File: config.mk
export PLATFORM = ihp-sg13g2
export DESIGN_NAME = procm6_in_fifo_flat
export DESIGN_NICKNAME = d
export VERILOG_FILES = /design/src/rtl/procm6_pkg.sv /design/src/rtl/procm6_in_fifo_if.sv /design/src/rtl/procm6_sdp_ram.sv /design/src/rtl/procm6_in_fifo.sv /design/src/flat_wrapper.sv
export SDC_FILE = /design/constraint.sdc
export NUM_CORES = 1
export LEC_CHECK = 0
export BUFFER_PORTS_ARGS = -buffer_cell sg13g2_buf_4
export CAP_MARGIN = 20
export CORE_MARGIN = 20
export CORE_UTILIZATION = 50
export CTS_CLUSTER_SIZE = 5
export DETAILED_ROUTE_END_ITERATION = 7
export MAX_ROUTING_LAYER = Metal4
export PLACE_DENSITY = 0.73
export SLEW_MARGIN = 20
export SYNTH_ARGS = -nofsm -noshare
export SYNTH_HDL_FRONTEND = slang
export SYNTH_HIERARCHICAL = 1
export SYNTH_SLANG_ARGS = --single-unit
File: constraint.sdc
create_clock -name clk -period 2.85 [get_ports clk]
set_input_delay 0.1425 -clock clk [delete_from_list [all_inputs] [get_ports clk]]
set_output_delay 0.1425 -clock clk [all_outputs]
set_load 0.02 [all_outputs]
File: src/rtl/procm6_pkg.sv
// Shared definitions for the procm6 input/output sample paths.
package procm6_pkg;

  localparam int unsigned DATA_W = 32;

  localparam logic [1:0] REQ_NONE = 2'd0;
  localparam logic [1:0] REQ_POP  = 2'd1;

endpackage

File: src/rtl/procm6_in_fifo_if.sv
// Acquisition-side write handshake plus procm6-side pop/status signals.
interface procm6_in_fifo_if #(
  parameter int unsigned DATA_W = procm6_pkg::DATA_W,
  parameter int unsigned DEPTH  = 16,
  parameter int unsigned CNT_W  = $clog2(DEPTH) + 1
);

  logic signed [DATA_W-1:0] wr_data;
  logic                     wr_en;
  logic                     full;
  logic [1:0]               req_in;
  logic signed [DATA_W-1:0] in;
  logic                     empty;
  logic [CNT_W-1:0]         level;
  logic                     ovf;
  logic                     udf;
  logic                     clr_err;

  modport master (
    output wr_data, wr_en, req_in, clr_err,
    input  full, in, empty, level, ovf, udf
  );

  modport slave (
    input  wr_data, wr_en, req_in, clr_err,
    output full, in, empty, level, ovf, udf
  );

endinterface

File: src/rtl/procm6_sdp_ram.sv
// Simple dual-port RAM: synchronous write, synchronous read with enable (old data on collision).
module procm6_sdp_ram #(
  parameter int unsigned DATA_W = 32,
  parameter int unsigned DEPTH  = 16,
  parameter int unsigned AW     = $clog2(DEPTH)
) (
  input  logic              clk,
  input  logic              we_i,
  input  logic [AW-1:0]     waddr_i,
  input  logic [DATA_W-1:0] wdata_i,
  input  logic              re_i,
  input  logic [AW-1:0]     raddr_i,
  output logic [DATA_W-1:0] rdata_o
);

  logic [DATA_W-1:0] mem_q [DEPTH];

  always_ff @(posedge clk) begin
    if (we_i) mem_q[waddr_i] <= wdata_i;
    if (re_i) rdata_o <= mem_q[raddr_i];
  end

endmodule

File: src/rtl/procm6_in_fifo.sv
// FWFT sample FIFO feeding the procm6 core's `in` port, with sticky overflow/underflow flags.
module procm6_in_fifo #(
  parameter int unsigned DATA_W = procm6_pkg::DATA_W,
  parameter int unsigned DEPTH  = 16,
  parameter int unsigned CNT_W  = $clog2(DEPTH) + 1
) (
  input  logic            clk,
  input  logic            rst,
  procm6_in_fifo_if.slave bus
);

  import procm6_pkg::*;

  localparam int unsigned AW = $clog2(DEPTH);

  logic [AW-1:0]            wr_ptr_q, wr_ptr_d, rd_ptr_q, rd_ptr_d, raddr;
  logic [CNT_W-1:0]         level_q, level_d;
  logic                     full_q, vis_q, vis_d, ovf_q, ovf_d, udf_q, udf_d, byp_q, byp_d;
  logic signed [DATA_W-1:0] out_q, out_d, wdat_q, wdat_d, ahead;
  logic [DATA_W-1:0]        rdata;
  logic                     pop_req, pop, we;

  // RAM continuously reads the entry behind the next head, so a pop can
  // load the output register at the same edge it is sampled.
  procm6_sdp_ram #(.DATA_W(DATA_W), .DEPTH(DEPTH), .AW(AW)) u_ram (
    .clk     (clk),
    .we_i    (we),
    .waddr_i (wr_ptr_q),
    .wdata_i (bus.wr_data),
    .re_i    (1'b1),
    .raddr_i (raddr),
    .rdata_o (rdata)
  );

  always_comb begin
    pop_req  = (bus.req_in == REQ_POP);
    pop      = pop_req && vis_q;
    we       = bus.wr_en && (!full_q || pop);
    wr_ptr_d = we  ? wr_ptr_q + AW'(1) : wr_ptr_q;
    rd_ptr_d = pop ? rd_ptr_q + AW'(1) : rd_ptr_q;
    raddr    = rd_ptr_d + AW'(1);
    level_d  = level_q + CNT_W'(we) - CNT_W'(pop);
    wdat_d   = we ? bus.wr_data : wdat_q;
    // A write landing on the read-ahead address is not visible in rdata until
    // the following read, so the last write data stands in for it.
    byp_d    = we && (wr_ptr_q == raddr);
    ahead    = byp_q ? wdat_q : $signed(rdata);

    out_d = out_q;
    vis_d = vis_q;
    if (pop) begin
      if (level_q >= CNT_W'(2)) out_d = ahead;
      else                      vis_d = 1'b0;
    end else if (!vis_q && level_q != '0) begin
      // Head is invisible only right after it was written, so it is the last write.
      out_d = wdat_q;
      vis_d = 1'b1;
    end

    ovf_d = (bus.wr_en && !we) ? 1'b1 : (bus.clr_err ? 1'b0 : ovf_q);
    udf_d = (pop_req && !vis_q) ? 1'b1 : (bus.clr_err ? 1'b0 : udf_q);
  end

  always_ff @(posedge clk or negedge rst) begin
    if (!rst) begin
      wr_ptr_q <= '0;
      rd_ptr_q <= '0;
      level_q  <= '0;
      full_q   <= 1'b0;
      vis_q    <= 1'b0;
      out_q    <= '0;
      wdat_q   <= '0;
      byp_q    <= 1'b0;
      ovf_q    <= 1'b0;
      udf_q    <= 1'b0;
    end else begin
      wr_ptr_q <= wr_ptr_d;
      rd_ptr_q <= rd_ptr_d;
      level_q  <= level_d;
      full_q   <= (level_d == CNT_W'(DEPTH));
      vis_q    <= vis_d;
      out_q    <= out_d;
      wdat_q   <= wdat_d;
      byp_q    <= byp_d;
      ovf_q    <= ovf_d;
      udf_q    <= udf_d;
    end
  end

  assign bus.full  = full_q;
  assign bus.in    = out_q;
  assign bus.empty = !vis_q;
  assign bus.level = level_q;
  assign bus.ovf   = ovf_q;
  assign bus.udf   = udf_q;

endmodule

File: src/flat_wrapper.sv
// flat-port wrapper written by rule: the top's interface ports become plain ports
module procm6_in_fifo_flat import procm6_pkg::*;
#(
  parameter int unsigned DATA_W = procm6_pkg::DATA_W,
  parameter int unsigned DEPTH  = 16,
  parameter int unsigned CNT_W  = $clog2(DEPTH) + 1
)
  (clk, rst, bus_wr_data, bus_wr_en, bus_req_in, bus_clr_err, bus_full, bus_in, bus_empty, bus_level, bus_ovf, bus_udf);
  procm6_in_fifo_if #(.DATA_W(DATA_W), .DEPTH(DEPTH), .CNT_W(CNT_W)) bus_i ();
  input  logic clk;
  input  logic rst;
  input wire logic [$bits(bus_i.wr_data)-1:0] bus_wr_data;
  input wire logic [$bits(bus_i.wr_en)-1:0] bus_wr_en;
  input wire logic [$bits(bus_i.req_in)-1:0] bus_req_in;
  input wire logic [$bits(bus_i.clr_err)-1:0] bus_clr_err;
  output wire logic [$bits(bus_i.full)-1:0] bus_full;
  output wire logic [$bits(bus_i.in)-1:0] bus_in;
  output wire logic [$bits(bus_i.empty)-1:0] bus_empty;
  output wire logic [$bits(bus_i.level)-1:0] bus_level;
  output wire logic [$bits(bus_i.ovf)-1:0] bus_ovf;
  output wire logic [$bits(bus_i.udf)-1:0] bus_udf;
  assign bus_i.wr_data = bus_wr_data;
  assign bus_i.wr_en = bus_wr_en;
  assign bus_i.req_in = bus_req_in;
  assign bus_i.clr_err = bus_clr_err;
  assign bus_full = bus_i.full;
  assign bus_in = bus_i.in;
  assign bus_empty = bus_i.empty;
  assign bus_level = bus_i.level;
  assign bus_ovf = bus_i.ovf;
  assign bus_udf = bus_i.udf;
  procm6_in_fifo #(.DATA_W(DATA_W), .DEPTH(DEPTH), .CNT_W(CNT_W)) u_core (.clk(clk), .rst(rst), .bus(bus_i));
endmodule
File: ihp-sg13g2_excerpts/config.mk
# From ihp-sg13g2/config.mk (excerpt)
# A value set with ?= is a default, which the design's own settings replace.
export DONT_USE_CELLS += \
sg13g2_lgcp_1 \
sg13g2_sighold \
sg13g2_slgcp_1 \
sg13g2_dfrbp_2
export IO_PLACER_V ?= Metal2
export IO_PLACER_H ?= Metal3
export CORE_MARGIN ?= 17.5
export PLACE_DENSITY ?= 0.65
export MIN_ROUTING_LAYER    ?= Metal2
export MAX_ROUTING_LAYER    ?= Metal5
File: ihp-sg13g2_excerpts/tech.lef
# From ihp-sg13g2/lef/sg13g2_tech.lef (excerpt)
LAYER Metal2
  TYPE ROUTING ;
  DIRECTION VERTICAL ;
  PITCH 0.48 ;
  WIDTH 0.20 ;
END Metal2
LAYER Metal3
  TYPE ROUTING ;
  DIRECTION HORIZONTAL ;
  PITCH 0.42 ;
  WIDTH 0.20 ;
END Metal3
LAYER Metal4
  TYPE ROUTING ;
  DIRECTION VERTICAL ;
  PITCH 0.48 ;
  WIDTH 0.20 ;
END Metal4
LAYER Metal5
  TYPE ROUTING ;
  DIRECTION HORIZONTAL ;
  PITCH 0.42 ;
  WIDTH 0.20 ;
END Metal5
# From ihp-sg13g2/lef/sg13g2_stdcell.lef (excerpt)
SITE CoreSite
  CLASS CORE ;
  SIZE 0.48 BY 3.78 ;
END CoreSite
File: ihp-sg13g2_excerpts/setRC.tcl
# From ihp-sg13g2/setRC.tcl (excerpt)
# kohm/um and pF/um, for estimates until the routed wires are extracted.
set_layer_rc -layer Metal2 -resistance 2.53519E-03 -capacitance 1.69121E-04
set_layer_rc -layer Metal3 -resistance 1.54329E-03 -capacitance 1.82832E-04
set_layer_rc -layer Metal4 -resistance 6.31424E-04 -capacitance 1.66454E-04
set_layer_rc -layer Metal5 -resistance 6.84051E-04 -capacitance 8.57431E-05
set_wire_rc -signal -resistance 2.07259E-03 -capacitance 1.73072E-04
set_wire_rc -clock -resistance 2.48603E-03 -capacitance 1.44812E-04
File: ihp-sg13g2_excerpts/cells.lib
/* An excerpt, not the whole library; the values are those that the flow read. It holds, for a
   selection of cell families, the type with the most instances after synthesis. It also covers part
   of the worst setup path after layout. Delay tables are given for some arcs of that path. Where
   several tables fit an arc's edges, the slowest sets its delay; tables that set no delay on this
   path are left out. Other cells, attributes and tables are omitted. */
/* ihp-sg13g2/lib/sg13g2_stdcell_typ_1p20V_25C.lib */
library (sg13g2_stdcell_typ_1p20V_25C) {
  delay_model : table_lookup;
  capacitive_load_unit (1,pf);
  leakage_power_unit : "1pW";
  time_unit : "1ns";
  voltage_unit : "1V";
  nom_temperature : 25;
  nom_voltage : 1.2;
  operating_conditions (sg13g2_stdcell_typ_1p20V_25C) {
    process : 1;
    temperature : 25;
    voltage : 1.2;
  }
  lu_table_template (TIMING_DELAY_7x7ds1) {
    variable_1 : input_net_transition;
    variable_2 : total_output_net_capacitance;
  }
  cell (sg13g2_buf_1) {
    area : 7.2576;
    pin (X) {
      direction : "output";
      function : "A";
      timing () {
        related_pin : "A";
        timing_sense : positive_unate;
        timing_type : combinational;
        cell_rise (TIMING_DELAY_7x7ds1) {
          index_1 ("0.0186, 0.0966, 0.174, 0.3294, 0.6408, 1.263, 2.5074");
          index_2 ("0.001, 0.0234, 0.039, 0.0648, 0.108, 0.18, 0.3");
          values ( \
            "0.0497009, 0.115315, 0.158891, 0.230819, 0.350969, 0.551218, 0.884669", \
            "0.0829743, 0.149228, 0.192875, 0.26469, 0.385024, 0.585176, 0.91895", \
            "0.103788, 0.170779, 0.214343, 0.286279, 0.406452, 0.606907, 0.940268", \
            "0.132908, 0.202704, 0.246186, 0.317797, 0.437829, 0.63809, 0.971759", \
            "0.172056, 0.249008, 0.292117, 0.363637, 0.483223, 0.683356, 1.01661", \
            "0.224761, 0.315172, 0.358203, 0.429152, 0.5489, 0.747993, 1.08054", \
            "0.295565, 0.406667, 0.45348, 0.525325, 0.64542, 0.845755, 1.1786" \
          );
        }
      }
    }
    pin (A) {
      direction : "input";
      capacitance : 0.00226339;
    }
  }
  cell (sg13g2_buf_8) {
    area : 23.5872;
    cell_leakage_power : 692.69;
    pin (X) {
      direction : "output";
      function : "A";
    }
    pin (A) {
      direction : "input";
      capacitance : 0.00856578;
    }
  }
  cell (sg13g2_dfrbpq_1) {
    area : 48.9888;
    cell_leakage_power : 510.516;
    pin (Q) {
      direction : "output";
      function : "IQ";
    }
    pin (CLK) {
      direction : "input";
      capacitance : 0.00276968;
    }
    pin (D) {
      direction : "input";
      capacitance : 0.00141962;
    }
    pin (RESET_B) {
      direction : "input";
      capacitance : 0.00508666;
    }
    ff (IQ,IQN) {
      clear : "RESET_B'";
      clocked_on : "CLK";
      next_state : "D";
    }
  }
  cell (sg13g2_mux2_1) {
    area : 18.144;
    cell_leakage_power : 246.339;
    pin (X) {
      direction : "output";
      function : "(!S*A0)+(S*A1)";
    }
    pin (A0) {
      direction : "input";
      capacitance : 0.00278055;
    }
    pin (A1) {
      direction : "input";
      capacitance : 0.00288461;
    }
    pin (S) {
      direction : "input";
      capacitance : 0.00505031;
    }
  }
  cell (sg13g2_mux4_1) {
    area : 38.1024;
    pin (X) {
      direction : "output";
      function : "(A0*(!S0*!S1))+(A1*(S0*!S1))+(A2*(!S0*S1))+(A3*(S0*S1))";
      timing () {
        related_pin : "S1";
        timing_sense : negative_unate;
        timing_type : combinational;
        when : "(A1 * !A3 * S0)";
        cell_fall (TIMING_DELAY_7x7ds1) {
          index_1 ("0.0186, 0.0966, 0.174, 0.3294, 0.6408, 1.263, 2.5074");
          index_2 ("0.001, 0.0234, 0.039, 0.0648, 0.108, 0.18, 0.3");
          values ( \
            "0.107335, 0.187315, 0.227219, 0.287446, 0.384481, 0.543866, 0.80927", \
            "0.141587, 0.220567, 0.259993, 0.320431, 0.41745, 0.577123, 0.842188", \
            "0.163688, 0.241839, 0.280922, 0.340915, 0.43775, 0.597449, 0.862538", \
            "0.193455, 0.271671, 0.310707, 0.370411, 0.466713, 0.625629, 0.890644", \
            "0.236047, 0.31412, 0.353356, 0.413523, 0.509486, 0.668014, 0.932278", \
            "0.292444, 0.372149, 0.411528, 0.471952, 0.568564, 0.727565, 0.991569", \
            "0.370403, 0.45045, 0.490468, 0.551979, 0.650204, 0.811769, 1.07779" \
          );
        }
      }
    }
    pin (A0) {
      direction : "input";
      capacitance : 0.0027824;
    }
    pin (A1) {
      direction : "input";
      capacitance : 0.00275974;
    }
    pin (A2) {
      direction : "input";
      capacitance : 0.00278105;
    }
    pin (A3) {
      direction : "input";
      capacitance : 0.00284281;
    }
    pin (S0) {
      direction : "input";
      capacitance : 0.00824878;
    }
    pin (S1) {
      direction : "input";
      capacitance : 0.00501805;
    }
  }
  cell (sg13g2_nand2_1) {
    area : 7.2576;
    pin (Y) {
      direction : "output";
      function : "!(A*B)";
      timing () {
        related_pin : "B";
        timing_sense : negative_unate;
        timing_type : combinational;
        cell_rise (TIMING_DELAY_7x7ds1) {
          index_1 ("0.0186, 0.0966, 0.174, 0.3294, 0.6408, 1.263, 2.5074");
          index_2 ("0.001, 0.0234, 0.039, 0.0648, 0.108, 0.18, 0.3");
          values ( \
            "0.0264791, 0.090237, 0.133536, 0.204924, 0.324401, 0.523744, 0.855106", \
            "0.0522366, 0.133473, 0.178013, 0.249646, 0.36911, 0.568743, 0.899858", \
            "0.0659379, 0.1681, 0.217453, 0.29175, 0.411651, 0.610547, 0.942475", \
            "0.0840519, 0.222351, 0.284003, 0.369849, 0.497313, 0.699015, 1.03054", \
            "0.106256, 0.301444, 0.384298, 0.495999, 0.649235, 0.869541, 1.20945", \
            "0.131124, 0.403961, 0.522651, 0.673976, 0.877915, 1.15026, 1.53505", \
            "0.154918, 0.530652, 0.699457, 0.919187, 1.20134, 1.57142, 2.06205" \
          );
        }
      }
    }
    pin (A) {
      direction : "input";
      capacitance : 0.00288593;
    }
    pin (B) {
      direction : "input";
      capacitance : 0.00297812;
    }
  }
  cell (sg13g2_nor2_1) {
    area : 7.2576;
    cell_leakage_power : 82.9235;
    pin (Y) {
      direction : "output";
      function : "!(A+B)";
    }
    pin (A) {
      direction : "input";
      capacitance : 0.00304068;
    }
    pin (B) {
      direction : "input";
      capacitance : 0.00291906;
    }
  }
  cell (sg13g2_o21ai_1) {
    area : 9.072;
    cell_leakage_power : 126.64;
    pin (Y) {
      direction : "output";
      function : "!((A1+A2)*B1)";
    }
    pin (A1) {
      direction : "input";
      capacitance : 0.00337155;
    }
    pin (A2) {
      direction : "input";
      capacitance : 0.0033406;
    }
    pin (B1) {
      direction : "input";
      capacitance : 0.00320963;
    }
  }
}
* Word-level counts from Yosys, hierarchy flattened
Memories as Yosys holds them, arrays and structs flattened. A register that Yosys moved wholly into a read port is not among the register bits. Cells that the tools add are included.
Storage, ports and cells: register bits after elaboration 82, latch bits 0, bits in writable memories 512, bits in read-only memories 0, input port bits 38, output and inout port bits 41, logic and storage cells 51, memories kept 1
Memory list:
- u_core.u_ram.mem_q | words 16, width 32, read ports 1, clocked after memory_dff 1, write ports 1, line procm6_sdp_ram.sv:16 | logic [DATA_W-1:0] mem_q [DEPTH];
Operators by class: add/sub/neg operators 5, multipliers 0, divide/modulo/power cells 0, magnitude comparators 1, equal/unequal tests 5, shift-type cells 0, muxes and demuxes 13, bitwise gates (word level) 0, reduce and logical (&&, ||, !) cells 16
Operators by type and width (count):
- $mux 32 | 4
- $add 4x1->4 const B | 3
- $mux 1 | 8
- $logic_and 1x1->1 | 6
- $reduce_bool 2->1 | 3
- $add 5x1->5 | 1
- $eq 5x5->1 const B | 1
- $ge 5x2->1 const B | 1
- $reduce_bool 5->1 | 1
- $sub 5x1->5 | 1
- $eq 4x4->1 | 1
- $mux 4 | 1
- $ne 2x2->1 const B | 2
- $reduce_and 2->1 | 2
- $logic_not 1->1 | 3
- $eq 2x1->1 const B | 1
- $logic_or 1x1->1 | 1

* Depth between registers and ports, before layout
word-level depth 7, mapped depth 13, depth with buffers taken out 8

* Modules after synthesis
The synthesis kept the hierarchy.
Modules (own cells, without submodules):
- procm6_sdp_ram | times used 1, cells an instance 1757, area an instance 46685.8 µm², seq. area each 26649.9 µm²
- procm6_in_fifo | times used 1, cells an instance 273, area an instance 6865.7 µm², seq. area each 4017.1 µm²

* Least setup slack after synthesis
No wires, ideal clock.
path kind register to register, from reg u_core.vis_q, to reg u_core.u_ram.rdata_o[25] (read register of u_core.u_ram.mem_q), setup time 0.122 ns, data arrival time 1.419 ns, required time 2.728 ns, path slack 1.309 ns, cell stages (with the launch flop) 11, path buffers 3, clock period less this slack 1.541 ns, cells stage by stage dfrbpq_1 -> nand3b_1 -> buf_4 -> a21oi_1 -> nand2_1 -> xnor2_1 -> buf_4 -> buf_4 -> mux4_1 -> mux4_1 -> mux2_1
Between the ends: cells in the longest elaborated chain, start to end 3
RTL lines:
- from (decl) | line procm6_in_fifo.sv:18 | logic full_q, vis_q, vis_d, ovf_q, ovf_d, udf_q, udf_d, byp_q, byp_d;
- from (signal assigned) | line procm6_in_fifo.sv:81 | vis_q <= vis_d;
- $logic_and 1x1->1 | line procm6_in_fifo.sv:37 | pop = pop_req && vis_q;
- $mux 4 | line procm6_in_fifo.sv:40 | rd_ptr_d = pop ? rd_ptr_q + AW'(1) : rd_ptr_q;
- $add 4x1->4 | line procm6_in_fifo.sv:41 | raddr = rd_ptr_d + AW'(1);
- named net u_core.raddr[3] | line procm6_in_fifo.sv:16 | logic [AW-1:0] wr_ptr_q, wr_ptr_d, rd_ptr_q, rd_ptr_d, raddr;
- to (decl) | line procm6_sdp_ram.sv:13 | output logic [DATA_W-1:0] rdata_o
The timed path passes the listed nets, and every way through them passes these cells. A chain may end at the register's enable or synchronous reset.

* Final worst setup path
from reg u_core.vis_q, to reg u_core.u_ram.rdata_o[23] (read register of u_core.u_ram.mem_q)
The elaborated chain is that of the path after synthesis.

* The excerpt's cells in the synthesized netlist
Cells by type:
- mux2_1 | count 684, total area 12410.5 µm²
- dfrbpq_1 | count 626, total area 30667.0 µm²
- nor2_1 | count 98, total area 711.2 µm²
- buf_8 | count 81, total area 1910.6 µm²
- buf_1 | count 74, total area 537.1 µm²
- mux4_1 | count 73, total area 2781.5 µm²
- o21ai_1 | count 58, total area 526.2 µm²
- nand2_1 | count 14, total area 101.6 µm²
- types not in the excerpt (30) | count 322, total area 3905.8 µm²
- all cells | count 2030, total area 53551.4 µm²

* Worst setup path after layout, arc by arc
With extracted wires. A load is pins plus wire; the timer also models wire resistance, so a delay can differ from the table's value at that load.
Start of the path: path kind register to register, clock arrival at the launching flip-flop 0.3900 ns
Arcs:
- dfrbpq_1 | pins CLK->Q, transitions rise->rise, input wire delay 0.0000 ns, input transition 0.0209 ns, fanout 5, load capacitance 0.0228 pF, cell delay 0.2208 ns, arrival at the output 0.6108 ns
- nand3b_1 | pins C->Y, transitions rise->fall, input wire delay 0.0002 ns, input transition 0.0991 ns, fanout 2, load capacitance 0.0123 pF, cell delay 0.1571 ns, arrival at the output 0.7682 ns
- buf_1 | pins A->X, transitions fall->fall, input wire delay 0.0002 ns, input transition 0.1260 ns, fanout 8, load capacitance 0.0404 pF, cell delay 0.1879 ns, arrival at the output 0.9563 ns
- nand2_1 | pins B->Y, transitions fall->rise, input wire delay 0.0004 ns, input transition 0.1304 ns, fanout 2, load capacitance 0.0109 pF, cell delay 0.0982 ns, arrival at the output 1.0549 ns
- xnor2_1 | pins B->Y, transitions rise->rise, input wire delay 0.0001 ns, input transition 0.0745 ns, fanout 6, load capacitance 0.0526 pF, cell delay 0.3734 ns, arrival at the output 1.4284 ns
- buf_1 | pins A->X, transitions rise->rise, input wire delay 0.0017 ns, input transition 0.4505 ns, fanout 7, load capacitance 0.0352 pF, cell delay 0.2531 ns, arrival at the output 1.6832 ns
- buf_1 | pins A->X, transitions rise->rise, input wire delay 0.0007 ns, input transition 0.1508 ns, fanout 8, load capacitance 0.0632 pF, cell delay 0.2745 ns, arrival at the output 1.9583 ns
- buf_1 | pins A->X, transitions rise->rise, input wire delay 0.0017 ns, input transition 0.2612 ns, fanout 8, load capacitance 0.0608 pF, cell delay 0.2918 ns, arrival at the output 2.2519 ns
- mux4_1 | pins S1->X, transitions rise->fall, input wire delay 0.0021 ns, input transition 0.2520 ns, fanout 1, load capacitance 0.0058 pF, cell delay 0.1954 ns, arrival at the output 2.4494 ns
- a22oi_1 | pins A2->Y, transitions fall->rise, input wire delay 0.0000 ns, input transition 0.0500 ns, fanout 1, load capacitance 0.0104 pF, cell delay 0.1292 ns, arrival at the output 2.5787 ns
- a22oi_1 | pins B1->Y, transitions rise->fall, input wire delay 0.0002 ns, input transition 0.1350 ns, fanout 1, load capacitance 0.0063 pF, cell delay 0.0993 ns, arrival at the output 2.6781 ns
At the end point: data arrival time 2.6782 ns, required time 3.1117 ns, path slack 0.4335 ns

==> impl.org <==
** Outcome
- Outcome :: complete, but fails checks
- The final reports fail on max-fanout violations.

** Floorplan
- The die is 367 um tall.
- Total die area :: 135000 um^2
- Num tapcells :: 0
- Initial cell density of the core :: 0.510
- Die X-Extent :: 367 um
- For this design the top-level I/O count stands at 79.
- Placeable core region :: around 110000 um^2
- Row Count :: 85

** Synth
- Measured against the total synthesized area, the mux share comes to 0.284.
- Share of the yosys chip area belonging to registers :: 0.573
- Compound-Gate Fraction of Synth Area :: 0.0296
- The cell area that synthesis handed to floorplanning was 53600 um^2.
- After synthesis, the largest family of logic cells by area is multiplexers.
- Of the total synthesized cell area, the portion taken by AND, OR, NAND and NOR gates is 0.0424.
- A synthesized cell averages 26.4 um^2.
- Of the total synthesized cell area, the portion taken by XOR and XNOR cells is 0.00515.
- The synthesized design contains 626 register bits.
- Synth Instances :: 2030
- Counting distinct cell types in the post-synthesis netlist gives 38.
- Yosys warning count :: 5

** Timing
- Transition time at the pin with the least slew margin :: 0.671 ns
- Tightest slew margin relative to the limit :: 0.732
- Max-slew violation count :: 0
- Setup repair after global routing left no endpoint under its margin.
- In the finished design, the share of the clock period the worst path needs comes to 0.848.
- The clock period could shrink to roughly 2.4 ns.
- Static timing analysis puts the maximum clock frequency at 414 MHz.
- The worst path meets setup with 0.433 ns of slack.
- Total setup violations reported at the end of the flow :: 0
- The hold violation count in the final report was 0.
- The number of max-fanout violations in the final report is 1.
- Adding up every negative setup slack in the final design gives 0 ns.
- The clock arrives with 0.00865 ns of skew.

** Clock network
- Number of buffers on the longest clock path :: 4
- Post-CTS repair changed the size of 0 cells.
- TritonCTS clock tree :: built
- Counting the buffers created by CTS gives 175.
- CTS Hold Bufs :: 36
- Buffers added to address setup during post-CTS repair amount to 0.
- In this run the number of H-tree levels came out at 5.
- For the worst-skew pair, the clock arrives at the later sink with an insertion delay of 0.39 ns.
- CTS clk-pin slew, worst paths :: 0.02 ns
- Clock tree root buffer cell :: sg13g2_buf_16
- Clock tree synthesis found a total of 626 sinks.

** Pwr
- Power Density :: 638 nW/um^2
- Leakage :: 3030 nW
- VDD sags by at most 11.3 mV.

** Route
- Number of violations reported at the end of detailed-routing iteration 0 :: 782
- Via count of the routed design :: roughly 18000
- Mean routed wirelength per cell :: 33.8 um
- Final ANT Viol Nets :: 0
- Vias/cell :: 6.04
- The final layout contains routed wiring with a total length of 98700 um.
- Router iterations before antenna repair :: 4
- Remaining DRCs :: 0

** Critical path
- Endpoint required time on the critical path :: 3.11 ns
- In this run the worst path has a maximum fanout of 8.
- Kind of start point of the critical path :: flop
- The worst setup path is captured at a flop.
- Type of the setup path with the least slack :: flop to flop
- Data arrival time of the worst path :: about 2.7 ns

** Finish
- After the flow finishes, the layout carries non-filler instances totaling 2917.
- 0 antenna diodes ended up in the layout.
- The area growth from synthesis to layout is 23.2%.
- Number of nets in the final layout :: about 3000
- Commonest cells after routing, fill and taps aside :: sg13g2_mux2_1, sg13g2_dfrbpq_1, sg13g2_tiehi
- In the final layout, the share of cells above drive strength 1 is 0.113.
- Leaving out fill and tap cells, the most frequent cell in the layout is sg13g2_mux2_1.
- Number of fill cells in the layout :: 4650

** Placement
- Post-Place Cells :: 2702
- Before CTS, the worst setup slack after placement is 0.487 ns.
- Number of port buffers :: 78
- The HPWL after detailed placement is 70700 um.
- Placer congestion estimate :: 0.607

** Global route
- The via count of the first global-routing pass is 19400.
- Maximum number of pins on one net before global-route repair :: 54
- Gr ovfl total :: 0
- The number of antenna violations at the first check in global routing came to 0.
- Across every metal layer, demand over resource in global routing totals 0.131.
- The first global-routing pass estimated 150000 um of wire.

** Min path
- The path class of the tightest hold or removal check is input port to flop.

** Job
- Reported max-cap violation count :: 0
==> cell usage after synthesis <==
| library cell | number | area, um^2 |
|---|---|---|
| sg13g2_a221oi_1 | 34 | 494 |
| sg13g2_mux2_1 | 684 | 12400 |
| sg13g2_a21oi_1 | 40 | 363 |
| sg13g2_buf_2 | 15 | 136 |
| sg13g2_nor2_1 | 98 | 711 |
| sg13g2_a22oi_1 | 16 | 174 |
| sg13g2_xor2_1 | 5 | 72.6 |
| sg13g2_inv_1 | 15 | 81.6 |
| sg13g2_o21ai_1 | 58 | 526 |
| sg13g2_nand2b_1 | 51 | 463 |
| sg13g2_xnor2_1 | 14 | 203 |
| sg13g2_nand2_1 | 14 | 102 |
| sg13g2_a21o_1 | 1 | 12.7 |
| sg13g2_buf_1 | 74 | 537 |
| sg13g2_tiehi | 2 | 14.5 |
| sg13g2_nor3_2 | 4 | 65.3 |
| sg13g2_nand4_1 | 7 | 76.2 |
| sg13g2_buf_8 | 81 | 1910 |
| sg13g2_and2_1 | 6 | 54.4 |
| sg13g2_nor4_1 | 13 | 142 |
| sg13g2_mux4_1 | 73 | 2780 |
| sg13g2_buf_16 | 8 | 363 |
| sg13g2_nand2_2 | 3 | 32.7 |
| sg13g2_dfrbpq_1 | 626 | 30700 |
| sg13g2_nor4_2 | 7 | 152 |
| sg13g2_nor3_1 | 2 | 18.1 |
| sg13g2_and4_1 | 2 | 29.0 |
| sg13g2_or4_1 | 1 | 14.5 |
| sg13g2_nand3_1 | 14 | 127 |
| sg13g2_and3_1 | 3 | 38.1 |
| sg13g2_a21oi_2 | 1 | 14.5 |
| sg13g2_nor2b_2 | 4 | 50.8 |
| sg13g2_or2_1 | 3 | 27.2 |
| sg13g2_nand3b_1 | 3 | 38.1 |
| sg13g2_buf_4 | 36 | 523 |
| sg13g2_nor2_2 | 1 | 10.9 |
| sg13g2_nand2b_2 | 3 | 43.5 |
| sg13g2_nor2b_1 | 8 | 72.6 |
==> cells by family (layout without fill, tap and decap cells) <==
family          count (synthesis)  after routing
other cells                     2            545
flops                         626            626
simple gates                  247            247
mux                           757            757
buf+inv                       229            573
xor+xnor                       19             19
compound gates                150            150
==> where the power goes <==
| part | total, mW | internal, mW | switching (mW) |
|---|---|---|---|
| Clock | 12.4 | 9.03 | 3.37 |
| Sequential | 19.0 | 17.5 | 1.52 |
| Combinational | 10.6 | 5.96 | 4.65 |
==> flip-flops by register name (all words and copies together) (netlist names) <==
register	cells
u_core/bus.ovf	1
u_core/bus.in	32
u_core/bus.udf	1
u_core/wr_ptr_q	4
u_core/bus.level	5
u_core/u_ram/rdata_o	32
u_core/byp_q	1
u_core/u_ram/mem_q	512
u_core/rd_ptr_q	4
u_core/vis_q	1
u_core/bus.full	1
u_core/wdat_q	32
==> metal layers <==
layer / vias to the layer above / GRT usage / routed length, um
Metal1: 9129 / - / -
Metal2: 8274 / 0.230 / 53000
Metal3: 205 / 0.154 / 44100
Metal4: 0 / 0.00192 / 1640
Metal5: - / - / 0
==> stage by stage <==
stage / total power, mW / hold slack [ns] / instance area, um^2 / util
2_1_floorplan: 27.5 / 0.224 / 57500 / -
4_1_cts: 42.1 / 0.0527 / 66000 / 0.628
6_report: 42.1 / 0.110 / 66000 / 0.628
3_3_place_gp: 29.2 / 0.286 / 57300 / 0.546
5_1_grt: 43.6 / 0.0766 / 66000 / 0.628
3_5_place_dp: 29.6 / 0.295 / 57300 / 0.546
==> worst paths after layout <==
kind,from,end,slack [ns],cells after the start
setup / recovery,u_core/vis_q$_DFFE_PN0P_,u_core/u_ram/rdata_o[23]$_DFFE_PP_,0.43,10
hold / removal,bus_wr_en,u_core/bus.ovf$_DFFE_PN0P_,0.11,4
setup reg to reg,u_core/vis_q$_DFFE_PN0P_,u_core/u_ram/rdata_o[23]$_DFFE_PP_,0.43,10
hold reg to reg,u_core/bus.udf$_DFFE_PN0P_,u_core/bus.udf$_DFFE_PN0P_,0.30,2
max in group asynchronous,rst,u_core/wdat_q[13]$_DFFE_PN0P_,1.73,5
min in group asynchronous,rst,u_core/wdat_q[2]$_DFFE_PN0P_,0.36,2
==> worst max-delay path, stage by stage, from the launching register on <==
cell and delay, ns:
sg13g2_dfrbpq_1 0.22, sg13g2_nand3b_1 0.16, sg13g2_buf_1 0.19, sg13g2_nand2_1 0.10, sg13g2_xnor2_1 0.37, sg13g2_buf_1 0.25
sg13g2_buf_1 0.27, sg13g2_buf_1 0.29, sg13g2_mux4_1 0.20, sg13g2_a22oi_1 0.13, sg13g2_a22oi_1 0.10
==> layout make-up <==
type	instances	area (um^2)	share of cell area
tie	545	3960	0.0600
inverter	15	81.6	0.00124
timing repair buffer	379	3880	0.0588
clock inverter	1	5.44	0.0000825
multi-input combinational	1173	19300	0.293
sequential	626	30700	0.465
clock buffer	178	8050	0.122
No activity file was read; power rests on OpenSTA's default activity.
